This run uses the IHP SG13G2 PDK with a modified .lib file. The gates' delay, capacitance and power values were changed, so the results differ from those of the original IHP SG13G2. The other PDK files (.lef, .gds, wire RC) are unchanged.

$ cat src/rtl/sync_fifo_param.sv
// Parametrised single-clock FIFO with programmable almost-full/empty thresholds,
// occupancy count, overflow/underflow pulses and optional first-word-fall-through read.
module sync_fifo_param #(
  parameter int WIDTH    = 8,
  parameter int DEPTH    = 16,
  parameter int AF_LEVEL = DEPTH - 2,
  parameter int AE_LEVEL = 2,
  parameter int FWFT     = 0,
  parameter int ADDR_W   = $clog2(DEPTH)
) (
  input  logic              clk,
  input  logic              rst,
  input  logic              wr,
  input  logic [WIDTH-1:0]  din,
  input  logic              rd,
  output logic [WIDTH-1:0]  dout,
  output logic              full,
  output logic              empty,
  output logic              almost_full,
  output logic              almost_empty,
  output logic [ADDR_W:0]   count,
  output logic              overflow,
  output logic              underflow,
  output logic [ADDR_W-1:0] wrptr,
  output logic [ADDR_W-1:0] rdptr
);

  localparam int CNT_W = ADDR_W + 1;

  logic [WIDTH-1:0] mem [DEPTH];
  logic             do_wr;
  logic             do_rd;

  // A write into a full FIFO is still accepted when a read frees the slot in the same cycle.
  assign do_rd = rd && !empty;
  assign do_wr = wr && (!full || rd);

  assign full         = (count == CNT_W'(DEPTH));
  assign empty        = (count == '0);
  assign almost_full  = (count >= CNT_W'(AF_LEVEL));
  assign almost_empty = (count <= CNT_W'(AE_LEVEL));

  always_ff @(posedge clk) begin
    if (do_wr) mem[wrptr] <= din;
  end

  always_ff @(posedge clk or posedge rst) begin
    if (rst) begin
      wrptr     <= '0;
      rdptr     <= '0;
      count     <= '0;
      overflow  <= 1'b0;
      underflow <= 1'b0;
    end else begin
      if (do_wr) wrptr <= wrptr + ADDR_W'(1);
      if (do_rd) rdptr <= rdptr + ADDR_W'(1);
      case ({do_wr, do_rd})
        2'b10:   count <= count + CNT_W'(1);
        2'b01:   count <= count - CNT_W'(1);
        default: count <= count;
      endcase
      overflow  <= wr && full && !rd;
      underflow <= rd && empty;
    end
  end

  generate
    if (FWFT != 0) begin : g_fwft
      assign dout = mem[rdptr];
    end else begin : g_reg
      always_ff @(posedge clk or posedge rst) begin
        if (rst)        dout <= '0;
        else if (do_rd) dout <= mem[rdptr];
      end
    end
  endgenerate

endmodule

$ cat config.mk
export PLATFORM = ihp-sg13g2
export DESIGN_NAME = sync_fifo_param
export DESIGN_NICKNAME = d
export VERILOG_FILES = /design/src/rtl/sync_fifo_param.sv
export SDC_FILE = /design/constraint.sdc
export NUM_CORES = 1
export LEC_CHECK = 0
export BUFFER_PORTS_ARGS = -buffer_cell sg13g2_buf_4
export CORE_MARGIN = 22
export CORE_UTILIZATION = 48
export DETAILED_ROUTE_END_ITERATION = 16
export GPL_TIMING_DRIVEN = 1
export LIB_FILES = /design/modified/sg13g2_stdcell_typ_1p20V_25C.lib
export PLACE_DENSITY = 0.67
export SYNTH_ARGS = -nofsm -noshare
export SYNTH_HDL_FRONTEND = slang
export SYNTH_SLANG_ARGS = --single-unit
$ cat constraint.sdc
create_clock -name clk -period 1.68 [get_ports clk]
set_input_delay 0.336 -clock clk [delete_from_list [all_inputs] [get_ports clk]]
set_output_delay 0.336 -clock clk [all_outputs]
set_load 0.005 [all_outputs]
$ cat ihp-sg13g2_excerpts/config.mk
# Excerpt of ihp-sg13g2/config.mk
# A value set with ?= is a default, which the design's own settings replace.
export DONT_USE_CELLS += \
sg13g2_lgcp_1 \
sg13g2_sighold \
sg13g2_slgcp_1 \
sg13g2_dfrbp_2
export MIN_ROUTING_LAYER    ?= Metal2
export MAX_ROUTING_LAYER    ?= Metal5
$ cat ihp-sg13g2_excerpts/tech.lef
# Excerpt of ihp-sg13g2/lef/sg13g2_tech.lef
LAYER Metal1
  TYPE ROUTING ;
  DIRECTION HORIZONTAL ;
  PITCH 0.42 ;
  WIDTH 0.16 ;
END Metal1
LAYER Metal2
  TYPE ROUTING ;
  DIRECTION VERTICAL ;
  PITCH 0.48 ;
  WIDTH 0.20 ;
END Metal2
LAYER Metal3
  TYPE ROUTING ;
  DIRECTION HORIZONTAL ;
  PITCH 0.42 ;
  WIDTH 0.20 ;
END Metal3
LAYER Metal4
  TYPE ROUTING ;
  DIRECTION VERTICAL ;
  PITCH 0.48 ;
  WIDTH 0.20 ;
END Metal4
LAYER Metal5
  TYPE ROUTING ;
  DIRECTION HORIZONTAL ;
  PITCH 0.42 ;
  WIDTH 0.20 ;
END Metal5
# Excerpt of ihp-sg13g2/lef/sg13g2_stdcell.lef
SITE CoreSite
  CLASS CORE ;
  SIZE 0.48 BY 3.78 ;
END CoreSite
$ cat ihp-sg13g2_excerpts/setRC.tcl
# Excerpt of ihp-sg13g2/setRC.tcl
# Resistance in kohm and capacitance in pF, per um of wire. Final timing uses extracted values instead.
set_layer_rc -layer Metal2 -resistance 2.53519E-03 -capacitance 1.69121E-04
set_layer_rc -layer Metal3 -resistance 1.54329E-03 -capacitance 1.82832E-04
set_layer_rc -layer Metal4 -resistance 6.31424E-04 -capacitance 1.66454E-04
set_layer_rc -layer Metal5 -resistance 6.84051E-04 -capacitance 8.57431E-05
set_wire_rc -signal -resistance 2.07259E-03 -capacitance 1.73072E-04
set_wire_rc -clock -resistance 2.48603E-03 -capacitance 1.44812E-04
$ cat ihp-sg13g2_excerpts/modified/cells.lib
/* Modified .lib (not the original IHP SG13G2 values) */
/* Excerpt of the modified library that the flow read. Cells: for some kinds of gate, the type with
   the most total area after synthesis of the first run. It also covers part of the worst setup path
   after layout of the first run. Some of that path's arcs have their delay table, with only the
   index points near the path's slews and loads. Where several tables fit an arc's edges, the
   slowest sets its delay; tables that set no delay on this path are left out. The other tables are
   samples, cut to their first index points. Other cells, attributes and tables are omitted. */
/* /design/modified/sg13g2_stdcell_typ_1p20V_25C.lib (modified) */
library (sg13g2_stdcell_typ_1p20V_25C) {
  delay_model : table_lookup;
  capacitive_load_unit (1,pf);
  leakage_power_unit : "1pW";
  time_unit : "1ns";
  voltage_unit : "1V";
  input_threshold_pct_fall : 50;
  input_threshold_pct_rise : 50;
  nom_voltage : 1.2;
  output_threshold_pct_fall : 50;
  output_threshold_pct_rise : 50;
  slew_lower_threshold_pct_fall : 20;
  slew_lower_threshold_pct_rise : 20;
  slew_upper_threshold_pct_fall : 80;
  slew_upper_threshold_pct_rise : 80;
  power_lut_template (POWER_7x7ds1) {
    variable_1 : input_transition_time;
    variable_2 : total_output_net_capacitance;
  }
  lu_table_template (TIMING_DELAY_7x7ds1) {
    variable_1 : input_net_transition;
    variable_2 : total_output_net_capacitance;
  }
  power_lut_template (passive_POWER_7x1ds1) {
    variable_1 : input_transition_time;
  }
  cell (sg13g2_a21oi_1) {
    area : 9.072;
    cell_leakage_power : 52.6594;
    pin (Y) {
      direction : "output";
      function : "!((A1*A2)+B1)";
      max_capacitance : 0.3;
      timing () {
        related_pin : "A1";
        timing_sense : negative_unate;
        timing_type : combinational;
        cell_rise (TIMING_DELAY_7x7ds1) {
          index_1 ("0.0186, 0.0966");
          index_2 ("0.001, 0.0234, 0.039");
          values ( \
            "0.0394046, 0.150111, 0.225738", \
            "0.0610242, 0.177376, 0.25336" \
          );
        }
      }
    }
    pin (A1) {
      direction : "input";
      capacitance : 0.00343587;
    }
    pin (A2) {
      direction : "input";
      capacitance : 0.00347642;
    }
    pin (B1) {
      direction : "input";
      capacitance : 0.00328125;
    }
  }
  cell (sg13g2_and4_1) {
    area : 14.5152;
    cell_leakage_power : 101.779;
    pin (X) {
      direction : "output";
      function : "(A*B*C*D)";
      max_capacitance : 0.3;
      timing () {
        related_pin : "A";
        timing_sense : positive_unate;
        timing_type : combinational;
        cell_rise (TIMING_DELAY_7x7ds1) {
          index_1 ("0.0186, 0.0966, 0.174");
          index_2 ("0.001, 0.0234, 0.039");
          values ( \
            "0.103543, 0.178951, 0.220418", \
            "0.130913, 0.206946, 0.248339", \
            "0.153267, 0.230134, 0.271803" \
          );
        }
      }
    }
    pin (A) {
      direction : "input";
      capacitance : 0.0031281;
    }
    pin (B) {
      direction : "input";
      capacitance : 0.00329444;
    }
    pin (C) {
      direction : "input";
      capacitance : 0.00328837;
    }
    pin (D) {
      direction : "input";
      capacitance : 0.00329888;
    }
  }
  cell (sg13g2_buf_2) {
    area : 9.072;
    pin (X) {
      direction : "output";
      function : "A";
      max_capacitance : 0.6;
      timing () {
        related_pin : "A";
        timing_sense : positive_unate;
        timing_type : combinational;
        cell_rise (TIMING_DELAY_7x7ds1) {
          index_1 ("0.0186, 0.0966, 0.174, 0.3294");
          index_2 ("0.001, 0.0468, 0.078");
          values ( \
            "0.0448546, 0.100962, 0.135974", \
            "0.0748067, 0.131778, 0.166752", \
            "0.0941864, 0.152343, 0.18737", \
            "0.122234, 0.183774, 0.21823" \
          );
        }
      }
    }
    pin (A) {
      direction : "input";
      capacitance : 0.0024883;
    }
  }
  cell (sg13g2_buf_8) {
    area : 23.5872;
    cell_leakage_power : 561.079;
    pin (X) {
      direction : "output";
      function : "A";
      max_capacitance : 2.4;
      internal_power () {
        related_pin : "A";
        rise_power (POWER_7x7ds1) {
          index_1 ("0.0186, 0.0966");
          index_2 ("0.001, 0.1872, 0.312");
          values ( \
            "0.0265723, 0.0296114, 0.0297651", \
            "0.0260489, 0.0281518, 0.0288789" \
          );
        }
      }
    }
    pin (A) {
      direction : "input";
      capacitance : 0.00813749;
    }
  }
  cell (sg13g2_dfrbpq_1) {
    area : 48.9888;
    cell_leakage_power : 362.466;
    pin (Q) {
      direction : "output";
      function : "IQ";
      max_capacitance : 0.3;
    }
    pin (CLK) {
      direction : "input";
      capacitance : 0.00340671;
      internal_power () {
        rise_power (passive_POWER_7x1ds1) {
          index_1 ("0.0186, 0.0966, 0.174");
          values ( \
            "0.0110468, 0.0106605, 0.0106869" \
          );
        }
      }
    }
    pin (D) {
      direction : "input";
      capacitance : 0.00174613;
    }
    pin (RESET_B) {
      direction : "input";
      capacitance : 0.00625659;
    }
    ff (IQ,IQN) {
      clear : "RESET_B'";
      clocked_on : "CLK";
      next_state : "D";
    }
  }
  cell (sg13g2_dfrbpq_2) {
    area : 50.8032;
    pin (Q) {
      direction : "output";
      function : "IQ";
      max_capacitance : 0.6;
      timing () {
        related_pin : "CLK";
        timing_sense : non_unate;
        timing_type : rising_edge;
        cell_rise (TIMING_DELAY_7x7ds1) {
          index_1 ("0.0186, 0.0966, 0.174");
          index_2 ("0.0468, 0.078");
          values ( \
            "0.318196, 0.376129", \
            "0.368124, 0.426014", \
            "0.402266, 0.460102" \
          );
        }
      }
    }
    pin (CLK) {
      direction : "input";
      capacitance : 0.00341824;
    }
    pin (D) {
      direction : "input";
      capacitance : 0.00175063;
    }
    pin (RESET_B) {
      direction : "input";
      capacitance : 0.00631079;
    }
    ff (IQ,IQN) {
      clear : "RESET_B'";
      clocked_on : "CLK";
      next_state : "D";
    }
  }
  cell (sg13g2_inv_1) {
    area : 5.4432;
    cell_leakage_power : 44.1022;
    pin (Y) {
      direction : "output";
      function : "!(A)";
      max_capacitance : 0.3;
      timing () {
        related_pin : "A";
        timing_sense : negative_unate;
        timing_type : combinational;
        cell_rise (TIMING_DELAY_7x7ds1) {
          index_1 ("0.0186, 0.0966");
          index_2 ("0.001, 0.0234, 0.039");
          values ( \
            "0.0195365, 0.0806521, 0.12173", \
            "0.0378417, 0.12101, 0.163725" \
          );
        }
      }
    }
    pin (A) {
      direction : "input";
      capacitance : 0.0029248;
    }
  }
  cell (sg13g2_mux2_1) {
    area : 18.144;
    cell_leakage_power : 128.096;
    pin (X) {
      direction : "output";
      function : "(!S*A0)+(S*A1)";
      max_capacitance : 0.3;
      timing () {
        related_pin : "A1";
        timing_sense : positive_unate;
        timing_type : combinational;
        cell_fall (TIMING_DELAY_7x7ds1) {
          index_1 ("0.0186, 0.0966");
          index_2 ("0.001, 0.0234, 0.039");
          values ( \
            "0.133851, 0.23704, 0.288813", \
            "0.177571, 0.282123, 0.334166" \
          );
        }
      }
      internal_power () {
        related_pin : "S";
        rise_power (POWER_7x7ds1) {
          index_1 ("0.0186, 0.0966, 0.174");
          index_2 ("0.001, 0.0234");
          values ( \
            "0.0056276, 0.00586357", \
            "0.00557097, 0.00579497", \
            "0.00555162, 0.00573173" \
          );
        }
      }
    }
    pin (A0) {
      direction : "input";
      capacitance : 0.00305861;
    }
    pin (A1) {
      direction : "input";
      capacitance : 0.00317307;
    }
    pin (S) {
      direction : "input";
      capacitance : 0.00555534;
    }
  }
  cell (sg13g2_mux4_1) {
    area : 38.1024;
    pin (X) {
      direction : "output";
      function : "(A0*(!S0*!S1))+(A1*(S0*!S1))+(A2*(!S0*S1))+(A3*(S0*S1))";
      max_capacitance : 0.3;
      timing () {
        related_pin : "A3";
        timing_sense : positive_unate;
        timing_type : combinational;
        cell_fall (TIMING_DELAY_7x7ds1) {
          index_1 ("0.0186, 0.0966");
          index_2 ("0.001, 0.0234, 0.039");
          values ( \
            "0.236871, 0.348576, 0.403832", \
            "0.279075, 0.390584, 0.446197" \
          );
        }
      }
      timing () {
        related_pin : "S0";
        timing_sense : negative_unate;
        timing_type : combinational;
        when : "(A2 * !A3 * S1)";
        cell_fall (TIMING_DELAY_7x7ds1) {
          index_1 ("0.0966, 0.174, 0.3294");
          index_2 ("0.001, 0.0234, 0.039");
          values ( \
            "0.323511, 0.435019, 0.49068", \
            "0.358365, 0.469752, 0.524808", \
            "0.40965, 0.520773, 0.575606" \
          );
        }
      }
    }
    pin (A0) {
      direction : "input";
      capacitance : 0.00306064;
    }
    pin (A1) {
      direction : "input";
      capacitance : 0.00303571;
    }
    pin (A2) {
      direction : "input";
      capacitance : 0.00305916;
    }
    pin (A3) {
      direction : "input";
      capacitance : 0.00312709;
    }
    pin (S0) {
      direction : "input";
      capacitance : 0.00907366;
    }
    pin (S1) {
      direction : "input";
      capacitance : 0.00551985;
    }
  }
  cell (sg13g2_nand2_1) {
    area : 7.2576;
    cell_leakage_power : 65.8089;
    pin (Y) {
      direction : "output";
      function : "!(A*B)";
      max_capacitance : 0.3;
      timing () {
        related_pin : "A";
        timing_sense : negative_unate;
        timing_type : combinational;
        cell_rise (TIMING_DELAY_7x7ds1) {
          index_1 ("0.0186, 0.0966");
          index_2 ("0.001, 0.0234");
          values ( \
            "0.0258985, 0.0990207", \
            "0.0498244, 0.147645" \
          );
        }
      }
    }
    pin (A) {
      direction : "input";
      capacitance : 0.00256848;
    }
    pin (B) {
      direction : "input";
      capacitance : 0.00265053;
    }
  }
  cell (sg13g2_nor2_2) {
    area : 10.8864;
    cell_leakage_power : 107.81;
    pin (Y) {
      direction : "output";
      function : "!(A+B)";
      max_capacitance : 0.3;
      timing () {
        related_pin : "A";
        timing_sense : negative_unate;
        timing_type : combinational;
        cell_rise (TIMING_DELAY_7x7ds1) {
          index_1 ("0.0186, 0.0966");
          index_2 ("0.001, 0.0234, 0.039");
          values ( \
            "0.0342733, 0.0923966, 0.131857", \
            "0.0545734, 0.119101, 0.159254" \
          );
        }
      }
    }
    pin (A) {
      direction : "input";
      capacitance : 0.00731218;
    }
    pin (B) {
      direction : "input";
      capacitance : 0.00706144;
    }
  }
  cell (sg13g2_o21ai_1) {
    area : 9.072;
    cell_leakage_power : 83.5824;
    pin (Y) {
      direction : "output";
      function : "!((A1+A2)*B1)";
      max_capacitance : 0.3;
      timing () {
        related_pin : "A1";
        timing_sense : negative_unate;
        timing_type : combinational;
        cell_rise (TIMING_DELAY_7x7ds1) {
          index_1 ("0.0186, 0.0966, 0.174");
          index_2 ("0.001, 0.0234");
          values ( \
            "0.0528048, 0.176665", \
            "0.0753252, 0.202265", \
            "0.0899684, 0.224174" \
          );
        }
      }
    }
    pin (A1) {
      direction : "input";
      capacitance : 0.00357384;
    }
    pin (A2) {
      direction : "input";
      capacitance : 0.00354104;
    }
    pin (B1) {
      direction : "input";
      capacitance : 0.00340221;
    }
  }
  cell (sg13g2_or4_2) {
    area : 16.3296;
    cell_leakage_power : 76.5383;
    pin (X) {
      direction : "output";
      function : "(A+B+C+D)";
      max_capacitance : 0.6;
      timing () {
        related_pin : "A";
        timing_sense : positive_unate;
        timing_type : combinational;
        cell_rise (TIMING_DELAY_7x7ds1) {
          index_1 ("0.0186, 0.0966");
          index_2 ("0.001, 0.0468");
          values ( \
            "0.0847092, 0.167137", \
            "0.134178, 0.216878" \
          );
        }
      }
    }
    pin (A) {
      direction : "input";
      capacitance : 0.00336398;
    }
    pin (B) {
      direction : "input";
      capacitance : 0.00326862;
    }
    pin (C) {
      direction : "input";
      capacitance : 0.00322719;
    }
    pin (D) {
      direction : "input";
      capacitance : 0.00311526;
    }
  }
  cell (sg13g2_tiehi) {
    area : 7.2576;
    cell_leakage_power : 31.3557;
    pin (L_HI) {
      direction : "output";
      function : "1";
    }
  }
  cell (sg13g2_xnor2_1) {
    area : 14.5152;
    cell_leakage_power : 171.395;
    pin (Y) {
      direction : "output";
      function : "!(A^B)";
      max_capacitance : 0.3;
      timing () {
        related_pin : "A";
        timing_sense : non_unate;
        timing_type : combinational;
        cell_rise (TIMING_DELAY_7x7ds1) {
          index_1 ("0.0186, 0.0966, 0.174");
          index_2 ("0.001, 0.0234");
          values ( \
            "0.0712589, 0.244204", \
            "0.107339, 0.286344", \
            "0.129752, 0.322741" \
          );
        }
      }
    }
    pin (A) {
      direction : "input";
      capacitance : 0.00584666;
    }
    pin (B) {
      direction : "input";
      capacitance : 0.00529184;
    }
  }
}
(results with the modified .lib)
* Cells and area after synthesis of the first run, for the excerpt's cell types *
instances and area
  library cell                   count  total area (sq um)
  dfrbpq_1                       151    7397.3
  mux2_1                         139    2522.0
  mux4_1                         38     1447.9
  buf_8                          10     235.9
  nand2_1                        18     130.6
  xnor2_1                        8      116.1
  buf_2                          9      81.6
  nor2_2                         6      65.3
  a21oi_1                        7      63.5
  o21ai_1                        6      54.4
  inv_1                          7      38.1
  or4_2                          1      16.3
  and4_1                         1      14.5
  tiehi                          1      7.3
  types not in the excerpt (20)  81     821.8
  all cells                      483    13012.8

* Worst setup path after layout of the first run, arc by arc *
With extracted wires. A load is pins plus wire; the timer also models wire resistance, so a delay can differ from the table's value at that load.

start of the path
  kind = reg2reg
  clock arrival at the launching flip-flop = 0.2782 ns

arc by arc
  library cell  timing arc  transitions   input wire delay (ns)  input transition (ns)  load capacitance (pF)  arc delay (ns)  arrival at the output (ns)
  dfrbpq_2      CLK -> Q    rise -> rise  0.0000                 0.0210                 0.0530                 0.3309          0.6091
  buf_2         A -> X      rise -> rise  0.0009                 0.1523                 0.0713                 0.1730          0.7829
  mux4_1        S0 -> X     rise -> fall  0.0023                 0.1212                 0.0097                 0.3777          1.1630
  mux4_1        A3 -> X     fall -> fall  0.0002                 0.0798                 0.0096                 0.3130          1.4761
  mux2_1        A1 -> X     fall -> fall  0.0001                 0.0789                 0.0041                 0.1822          1.6584

end of the path
  data arrival time = 1.6585 ns
  required time = 1.7917 ns
  setup slack = 0.1332 ns

(results with the modified .lib)
==> run metrics, run 1 <==
status finished, violations left; failing checks max-fanout violations; Mapped Area 0.0130 mm²; peak supply drop 13700 µV; Pleak 461 nW; routed len/inst 33.3 µm; Final setup viols 0; FMAX 647 MHz; Finished Core Util 60.2%; Clock Skew 7.80 ps; HP Class in2reg; YS warnings 1; Pwr per Cell Area 907 mW/mm²; CP peak stage delay 380 ps; Tot Pwr 14.6 mW; port bufs 38; Clk Tree Root Cell buf_8; max-fanout violation count 1; Worst path slowest cell mux4_1; Final Max Tran Viols 0; starting density of the core 48.8%; initial antenna violation count 0; Metal2 usage 18.8%; most frequent cells in the layout dfrbpq_1 (150), mux2_1 (139), tiehi (128), buf_1 (48), buf_4 (47); Worst setup endpoint dout[7]$_DFFE_PP0P_; #FFs+latches synth between 150 and 200; most common cell after layout, fill and taps aside dfrbpq_1; Post-route DRC 0; vias in the first global route 4824; largest net degree at the start of global routing 17; Row Count 43; Fin. Hold Viols 0; WL final ~24000 µm; Cell variety after synth 34; Worst path depth 4; CTS tree built; Final ANT Viol Nets 0; cell mode on critical path mux4_1; CP Data Required Time approximately 1800 ps; Worst-Margin Slew ~560 ps; dpl ws 55.5 ps; Metal2 wire length 12600 µm; Via Count 4404; WP data arrival 1660 ps; slew margin rel. about 80%; boundary pin count 39; Num CTS Buffers 49; post-CTS setup buffers 0; Seq/Total Area, Yosys 56.8%; Routed Metal3 length 10900 µm; RR Endpoint dout[7]$_DFFE_PP0P_; setup slack, reg-to-reg 130 ps; Synth-to-Final Area Change 23.5%; hold-fix buffers at CTS 0; die area between 0.04 and 0.05 mm²; worst r2r src rdptr[2]$_DFFE_PP0P_; Clk Latency, worst-skew pair 280 ps; final setup margin 133 ps; drt pass-1 iters 4; Reg2Reg Depth 4; Mapped Cells about 480; clock buffer depth 3; share of cells above drive strength 1 between 15 and 20%; Initial DRC Count 200; Tmin final roughly 1500 ps; Final Wtd Congestion 0.458; fin crit share 92.1%; Metal3 Use GR 12.4%; Core Box Area 0.0267 mm²; nets@finish 726; setup_tns 0 ps; CP Class reg2reg; CP max FO 8; global route total overflow 0; chip height ~210 µm; CP startpoint rdptr[2]$_DFFE_PP0P_; max cap viols 0; clock tree sinks about 150; GRT Util Overall between 7 and 8%; Worst Path Buf+Inv 1; Final Instance Area around 0.016 mm²; crit-path cells buf_2 > mux4_1 > mux4_1 > mux2_1; DR WL Metal4 about 510 µm; GRT Metal4 Usage 0.114%; Placed Instance Area approximately 0.014 mm²; CP Capture Type flip-flop; diode count 0; Synth Area per Inst 26.9 µm²; CTS H-tree depth 5; RSZ-0062 raised after global routing no; first-pass GRT wire length ~36000 µm; delay-heaviest family, CP multiplexers; DP HPWL 16500 µm; vias per inst 6.11; Die W 209 µm; Startpoint Class flip-flop; CTS clock-pin slew for the worst setup and hold paths 20 ps; Most Used Layer, Global Route Metal2; post-CTS sizing 0; Well Taps 0
==> worst min-delay path: cells and delay by family <==
family	cells	cell delay, ps
buffers and inverters	2	130
AND/OR/NAND/NOR	1	50
==> how the worst min path moves through the flow <==
stage / start / endpoint / slack [ps] / cells after the start
final: rd / underflow$_DFF_PP0_ / 280 / 3
after CTS: rd / underflow$_DFF_PP0_ / 260 / 3
after global routing: rd / underflow$_DFF_PP0_ / 260 / 3
after floorplan: dout[6]$_DFFE_PP0P_ / dout[6]$_DFFE_PP0P_ / 380 / 2
after global placement: dout[6]$_DFFE_PP0P_ / dout[6]$_DFFE_PP0P_ / 380 / 2
after detailed placement: dout[6]$_DFFE_PP0P_ / dout[6]$_DFFE_PP0P_ / 390 / 2
==> power breakdown <==
part           total, mW  switching, mW  internal (mW)
Clock               3.48           1.32           2.17
Combinational       3.25           1.57           1.68
Sequential          7.85          0.657           7.19
==> cell usage after synthesis <==
library cell	count	area, µm²
dfrbpq_1	151	7400
mux2_1	139	2520
mux4_1	38	1450
buf_1	26	189
nand2_1	18	131
buf_8	10	236
buf_2	9	81.6
nand3_1	8	72.6
xnor2_1	8	116
a21oi_1	7	63.5
inv_1	7	38.1
nor2_1	6	43.5
nor2_2	6	65.3
o21ai_1	6	54.4
buf_4	5	72.6
nand2b_1	5	45.4
nor2b_1	5	45.4
nor3_1	4	36.3
a21o_2	3	43.5
a21oi_2	3	43.5
nand3b_1	3	38.1
nand4_1	3	32.7
a22oi_1	2	21.7
and2_1	1	9.07
and3_1	1	12.7
and4_1	1	14.5
buf_16	1	45.4
nor4_1	1	10.9
nor4_2	1	21.8
or2_1	1	9.07
or4_1	1	14.5
or4_2	1	16.3
tiehi	1	7.26
xor2_1	1	14.5
==> cell families (layout without fill, tap and decap cells) <==
kind of cell	after synthesis	in the layout	synth area share (%)
AOI/OAI and AO/OA	21	21	1.74
other	1	128	0.0558
muxes	177	177	30.5
xor gates and xnor gates	9	9	1.00
and+or+nand+nor	66	66	4.75
buffers and inverters	58	169	5.09
DFF	151	151	56.8
==> registers in the layout (all words and copies together), names as in the netlist <==
name and cells:
overflow 1, rdptr 4, count 5, underflow 1, mem 128, wrptr 4
dout 8
==> metal layers <==
| layer | share of wire, % | vias to the layer above |
|---|---|---|
| Metal4 | 2.1 | 2 |
| Metal1 | - | 2252 |
| Metal2 | 52 | 2063 |
| Metal3 | 46 | 87 |
| Metal5 | 0.017 | - |
==> metrics by stage <==
step           std cells  hold slack, ps
3_5_place_dp         663             391
6_report             721             281
2_1_floorplan        610             376
5_1_grt              721             262
4_1_cts              721             257
3_3_place_gp         663             382
==> cell type report <==
type	instances	area, µm²
clock buffers	58	1630
tie cells	128	929
flip-flops and latches	151	7400
inverters	7	38.1
fillers	1277	10600
repair buffers	104	1120
multi-input cells	273	4950
(Power assumes the default switching activity.)
==> inputs of run 2 (changes only) <==
--- a/config.mk
+++ b/config.mk
@@ -11,6 +11,7 @@
 export DETAILED_ROUTE_END_ITERATION = 16
 export GPL_TIMING_DRIVEN = 1
 export LIB_FILES = /design/modified/sg13g2_stdcell_typ_1p20V_25C.lib
+export MAX_ROUTING_LAYER = Metal4
 export PLACE_DENSITY = 0.67
 export SYNTH_ARGS = -nofsm -noshare
 export SYNTH_HDL_FRONTEND = slang
(results with the modified .lib)
==> run 2 against run 1 <==
Net effect:
- the flow still finishes with violations (max-fanout violations)
- count of clock-buffer cells in the layout unchanged
- clock skew down 1.2 ps
- sequential cell count is the same
- via count grew 0.14%
- register-to-register slack gained 20 ps
- hold slack better by 0.51 ps
- sequential power about the same
- critical path type unchanged
- largest power group unchanged
==> run metrics, run 2 (synthesis results as in run 1) <==
Clk Latency, worst-skew pair 280 ps (about the same); Worst Path Buf+Inv 2 (was 1); Fin. Hold Viols 0 (unchanged); max FFs per register 128 (unchanged); slew margin rel. 78.0% (was 77.7%); Reg with most FFs mem (unchanged); diode count 0 (unchanged); clock buffer depth 3 (unchanged); cell count after placement 663 (unchanged); Die W 209 µm (unchanged); global route total overflow 0 (unchanged); Final ANT Viol Nets 0 (unchanged); Clk Tree Root Cell buf_8 (unchanged); DR WL Metal4 751 µm (was 509 µm); CP Class reg2reg (unchanged); status finished, violations left (unchanged); CP Capture Type flip-flop (unchanged); Placed Instance Area 0.0144 mm² (unchanged); drt pass-1 iters 4 (unchanged); clock tree sinks 151 (unchanged); worst r2r src rdptr[1]$_DFFE_PP0P_ (was rdptr[2]$_DFFE_PP0P_); Synth-to-Final Area Change 23.5% (unchanged); Metal2 wire length 12300 µm (was 12600 µm); Final Max Tran Viols 0 (unchanged); Via Count 4410 (was 4404); top flop regs mem: 128 flops, dout: 8 flops, count: 5 flops (unchanged); most frequent cells in the layout dfrbpq_1 (150), mux2_1 (139), tiehi (128), buf_1 (48), buf_4 (47) (unchanged); CP max FO 8 (unchanged); CP peak stage delay 410 ps (was 380 ps); Sw Ratio 24.3% (about the same); WP data arrival 1650 ps (was 1660 ps); Pleak 461 nW (unchanged); total net switching power 3.54 mW (about the same); RR Endpoint dout[2]$_DFFE_PP0P_ (was dout[7]$_DFFE_PP0P_); peak supply drop 13800 µV (was 13700 µV); HP Class in2reg (unchanged); fin crit share 91.1% (was 92.1%); failing checks max-fanout violations (unchanged); port bufs 38 (unchanged); Num CTS Buffers 49 (unchanged); chip height 209 µm (unchanged); Initial DRC Count 191 (was 200); most common cell after layout, fill and taps aside dfrbpq_1 (unchanged); Seq pwr share 53.8% (about the same); nets@finish 726 (unchanged); boundary pin count 39 (unchanged); starting density of the core 48.8% (unchanged); first-pass GRT wire length 36200 µm (about the same); max-fanout violation count 1 (unchanged); hold-fix buffers at CTS 0 (unchanged); Startpoint Class flip-flop (unchanged); Pwr per Cell Area 907 mW/mm² (unchanged); Final Instance Area 0.0161 mm² (unchanged); Well Taps 0 (unchanged); die area 0.0435 mm² (unchanged); delay-heaviest family, CP multiplexers (unchanged); largest net degree at the start of global routing 17 (unchanged); Tmin final 1530 ps (was 1550 ps); max cap viols 0 (unchanged); RSZ-0062 raised after global routing no (unchanged); Row Count 43 (unchanged); Worst setup endpoint dout[2]$_DFFE_PP0P_ (was dout[7]$_DFFE_PP0P_); GRT Util Overall 10.6% (was 7.66%); DP HPWL 16500 µm (unchanged); Clk network pwr share 23.9% (about the same); setup_tns 0 ps (unchanged); setup slack, reg-to-reg 150 ps (was 130 ps); Int Pwr 11.0 mW (unchanged); CP startpoint rdptr[1]$_DFFE_PP0P_ (was rdptr[2]$_DFFE_PP0P_); vias in the first global route 4847 (was 4824); Core Box Area 0.0267 mm² (unchanged); initial antenna violation count 0 (unchanged); CTS H-tree depth 5 (unchanged); Post-route DRC 0 (unchanged); Worst-Margin Slew 551 ps (was 559 ps); crit-path cells buf_2 > buf_2 > mux4_1 > mux2_1 (was buf_2 > mux4_1 > mux4_1 > mux2_1); Worst path depth 4 (unchanged); vias per inst 6.12 (was 6.11); CTS clock-pin slew for the worst setup and hold paths 20 ps (about the same); top routing layer in use Metal4 (was Metal5); Tot Pwr 14.6 mW (unchanged); cell mode on critical path buf_2 (was mux4_1); CP Data Required Time 1800 ps (was 1790 ps); Final setup viols 0 (unchanged); CTS tree built (unchanged); Routed Metal3 length 10900 µm (about the same); Final Non-Filler Cells 721 (unchanged); routed len/inst 33.2 µm (was 33.3 µm); Final Wtd Congestion 0.564 (was 0.458); Reg2Reg Depth 4 (unchanged); FMAX 653 MHz (was 647 MHz); share of cells above drive strength 1 17.9% (unchanged); Worst path slowest cell dfrbpq_1 (was mux4_1); combinational power share 22.3% (about the same); WL final 24000 µm (about the same); Clock Skew 6.58 ps (was 7.80 ps)
## run 2: power by group through the flow
stage               Clock [mW]  Sequential (mW)  Combinational (mW)
floorplan                    0             7.62                2.45
global placement             0             7.82                3.20
detailed placement           0             7.88                3.25
CTS                       3.53             7.85                3.29
global route              3.69             7.98                3.56
finish                    3.49             7.85                3.25
## run 2: layer usage
metal | vias to the layer above | GRT usage, %
Metal1 | 2255 | -
Metal5 | - | -
Metal4 | 0 | 0.207
Metal2 | 2070 | 18.7
Metal3 | 85 | 12.4
## run 2: through the flow
step                      setup slack [ps]  utilization (%)  hold slack (ps)
after CTS                             23.2             60.2              257
after detailed placement              55.5             54.1              391
after global routing                  74.3             60.2              260
after floorplan                        275                -              376
after global placement                31.0             54.1              382
final                                  149             60.2              281
## run 2: area by class of cell
cell class | count | area, µm²
multi-input cells | 273 | 4950
flip-flops and latches | 151 | 7400
fillers | 1277 | 10600
tie cells | 128 | 929
inverters | 7 | 38.1
repair buffers | 104 | 1120
clock buffers | 58 | 1630
## run 2: worst min-delay path by stage
| stage | startpoint | endpoint | depth (start not counted) |
|---|---|---|---|
| floorplan | dout[6]$_DFFE_PP0P_ | dout[6]$_DFFE_PP0P_ | 2 |
| global placement | dout[6]$_DFFE_PP0P_ | dout[6]$_DFFE_PP0P_ | 2 |
| detailed placement | dout[6]$_DFFE_PP0P_ | dout[6]$_DFFE_PP0P_ | 2 |
| CTS | rd | underflow$_DFF_PP0_ | 3 |
| global route | rd | underflow$_DFF_PP0_ | 3 |
| finish | rd | underflow$_DFF_PP0_ | 3 |
## run 2: worst min-delay path, stage by stage
cell and delay (ps):
buf_4 60, inv_1 70, nor3_1 50
## run 2: timing repair
action	CTS	global route
setup endpoints to repair	0	2
resized for setup	0	1
setup buffers	0	0
==> inputs of run 3 (changes only) <==
==> constraint.sdc (replaced) <==
create_clock -name clk -period 1.7 [get_ports clk]
set_input_delay 0.34 -clock clk [delete_from_list [all_inputs] [get_ports clk]]
set_output_delay 0.34 -clock clk [all_outputs]
set_load 0.005 [all_outputs]
(results with the modified .lib)
==> run 3 against run 2 <==
Net effect:
- the flow still finishes with violations (max-fanout violations)
- worst setup slack worse by 1.8 ps
- critical path depth increased by 1
- global-route usage down 0.15 points
- combinational power barely moved
- non-clock buffer count rose by 4
- sequential share of layout area down 0.074 points
- highest routed layer unchanged
==> run metrics, run 3 (synthesis results as in run 1) <==
Num CTS Buffers 49 (unchanged); CTS clock-pin slew for the worst setup and hold paths 20 ps (about the same); Finished Core Util 60.3% (was 60.2%); initial antenna violation count 0 (unchanged); # fillers 1259 (was 1277); combinational power share 22.4% (was 22.3%); Worst-Margin Slew 386 ps (was 551 ps); WHS Path Cells 3 (unchanged); CP Class reg2reg (unchanged); die area 0.0435 mm² (unchanged); largest net degree at the start of global routing 17 (unchanged); Pleak 461 nW (about the same); fin crit share 91.3% (was 91.1%); Sw Ratio 24.2% (was 24.3%); Final Wtd Congestion 0.565 (was 0.564); global route total overflow 0 (unchanged); CP Data Required Time 1810 ps (was 1800 ps); share of cells above drive strength 1 17.7% (was 17.9%); Reg2Reg Depth 5 (was 4); CP Capture Type flip-flop (unchanged); Row Count 43 (unchanged); DR WL Metal4 324 µm (was 751 µm); Tot Pwr 14.4 mW (was 14.6 mW); routed len/inst 32.8 µm (was 33.2 µm); Via Count 4371 (was 4410); most common cell after layout, fill and taps aside dfrbpq_1 (unchanged); DP HPWL 16200 µm (was 16500 µm); crit-path cells buf_2 > buf_1 > mux4_1 > mux4_1 > mux2_1 (was buf_2 > buf_2 > mux4_1 > mux2_1); Metal2 wire length 12400 µm (was 12300 µm); HP Class in2reg (unchanged); CTS H-tree depth 5 (unchanged); Core Box Area 0.0267 mm² (unchanged); Clk Tree Root Cell buf_8 (unchanged); Seq pwr share 53.8% (about the same); Final setup viols 0 (unchanged); Clk network pwr share 23.9% (about the same); peak supply drop 5940 µV (was 13800 µV); Post-route DRC 0 (unchanged); most frequent cells in the layout dfrbpq_1 (151), mux2_1 (139), tiehi (128), buf_1 (53), buf_4 (51) (was dfrbpq_1 (150), mux2_1 (139), tiehi (128), buf_1 (48), buf_4 (47)); setup slack, reg-to-reg 150 ps (about the same); clock buffer depth 3 (unchanged); first-pass GRT wire length 36000 µm (was 36200 µm); clock tree sinks 151 (unchanged); vias per inst 6.03 (was 6.12); Tmin final 1550 ps (was 1530 ps); Well Taps 0 (unchanged); total net switching power 3.48 mW (was 3.54 mW); max cap viols 0 (unchanged); Fin. Hold Viols 0 (unchanged); diode count 0 (unchanged); Die W 209 µm (unchanged); Final ANT Viol Nets 0 (unchanged); RR Endpoint dout[1]$_DFFE_PP0P_ (was dout[2]$_DFFE_PP0P_); cell mode on critical path mux4_1 (was buf_2); CP peak stage delay 400 ps (was 410 ps); Int Pwr 10.9 mW (was 11.0 mW); post-CTS setup buffers 0 (unchanged); FMAX 644 MHz (was 653 MHz); WP data arrival 1670 ps (was 1650 ps); Clock Skew 4.85 ps (was 6.58 ps); max-fanout violation count 1 (unchanged); Final Max Tran Viols 0 (unchanged); Synth-to-Final Area Change 23.6% (was 23.5%); chip height 209 µm (unchanged); setup_tns 0 ps (unchanged); WL final 23800 µm (was 24000 µm); slew margin rel. 84.6% (was 78.0%); Initial DRC Count 195 (was 191); boundary pin count 39 (unchanged); status finished, violations left (unchanged); Routed Metal3 length 11000 µm (was 10900 µm); RSZ-0062 raised after global routing no (unchanged); CP max FO 5 (was 8); GRT Util Overall 10.5% (was 10.6%); CTS tree built (unchanged); Startpoint Class flip-flop (unchanged); Hold Path Origin rd (unchanged); Pwr per Cell Area 894 mW/mm² (was 907 mW/mm²); max FFs per register 128 (unchanged); Clk Latency, worst-skew pair 280 ps (about the same); drt pass-1 iters 4 (unchanged); Hold Path End underflow$_DFF_PP0_ (unchanged); nets@finish 730 (was 726); vias in the first global route 4837 (was 4847); Reg with most FFs mem (unchanged); starting density of the core 48.8% (unchanged); top flop regs mem: 128 flops, dout: 8 flops, count: 5 flops (unchanged); Worst path slowest cell mux4_1 (was dfrbpq_1); worst r2r src rdptr[2]$_DFFE_PP0P_ (was rdptr[1]$_DFFE_PP0P_); port bufs 38 (unchanged); failing checks max-fanout violations (unchanged)
run 3: cell count changes in the layout (fill, tap and decap cells not counted), moves of 2 or more:
| cell | delta |
|---|---|
| buf_4 | +4 |
| buf_8 | -2 |
| buf_1 | +5 |
| buf_2 | -3 |
run 3: how the worst max path moves through the flow:
stage	start	end	slack, ps	depth (start not counted)
after global routing	rdptr[2]$_DFFE_PP0P_	dout[1]$_DFFE_PP0P_	110	5
final	rdptr[2]$_DFFE_PP0P_	dout[1]$_DFFE_PP0P_	150	5
after global placement	rd	mem[8][5]$_DFFE_PP_	30	5
after CTS	wrptr[3]$_DFFE_PP0P_	mem[8][5]$_DFFE_PP_	60	3
after floorplan	rdptr[2]$_DFFE_PP0P_	dout[0]$_DFFE_PP0P_	300	5
after detailed placement	rd	mem[8][2]$_DFFE_PP_	5	5
run 3: timing repair:
action                                  in CTS  in global routing
hold endpoints to repair                     0                  0
hold buffers                                 0                  0
gates resized for setup                      0                  1
endpoints found under the setup margin       0                  8
run 3: power by group through the flow:
stage	Combinational, mW	Clock, mW	Sequential, mW
6_report	3.22	3.43	7.73
5_1_grt	3.51	3.62	7.85
4_1_cts	3.25	3.46	7.74
3_5_place_dp	3.22	0	7.76
3_3_place_gp	3.17	0	7.71
2_1_floorplan	2.42	0	7.53
run 3: layout make-up:
cell class | count | area (µm²) | area share [%]
clock buffers | 58 | 1630 | 10.2
tie cells | 128 | 929 | 5.77
repair buffers | 108 | 1140 | 7.09
inverters | 7 | 38.1 | 0.237
multi-input cells | 273 | 4950 | 30.8
flip-flops and latches | 151 | 7400 | 46.0
run 3: critical path: cells and delay by family, from the launching register on:
| family | cells | cell delay (ps) |
|---|---|---|
| buf+inv | 2 | 270 |
| mux | 3 | 880 |
| flops | 1 | 230 |
run 3: metrics by stage:
| stage | setup slack (ps) | hold slack [ps] | instance area, µm² | instances |
|---|---|---|---|---|
| 6_report | 148 | 297 | 16100 | 725 |
| 5_1_grt | 106 | 287 | 16100 | 725 |
| 4_1_cts | 58.4 | 277 | 16100 | 725 |
| 3_5_place_dp | 4.79 | 430 | 14500 | 667 |
| 3_3_place_gp | 26.4 | 397 | 14500 | 667 |
| 2_1_floorplan | 295 | 376 | 13900 | 610 |
run 3: layer usage:
metal | track usage (%) | share of wire, % | vias to the layer above
Metal1 | - | - | 2263
Metal2 | 18.3 | 52 | 2053
Metal3 | 12.5 | 46 | 55
Metal4 | 0.0310 | 1.4 | 0
Metal5 | - | 0 | -
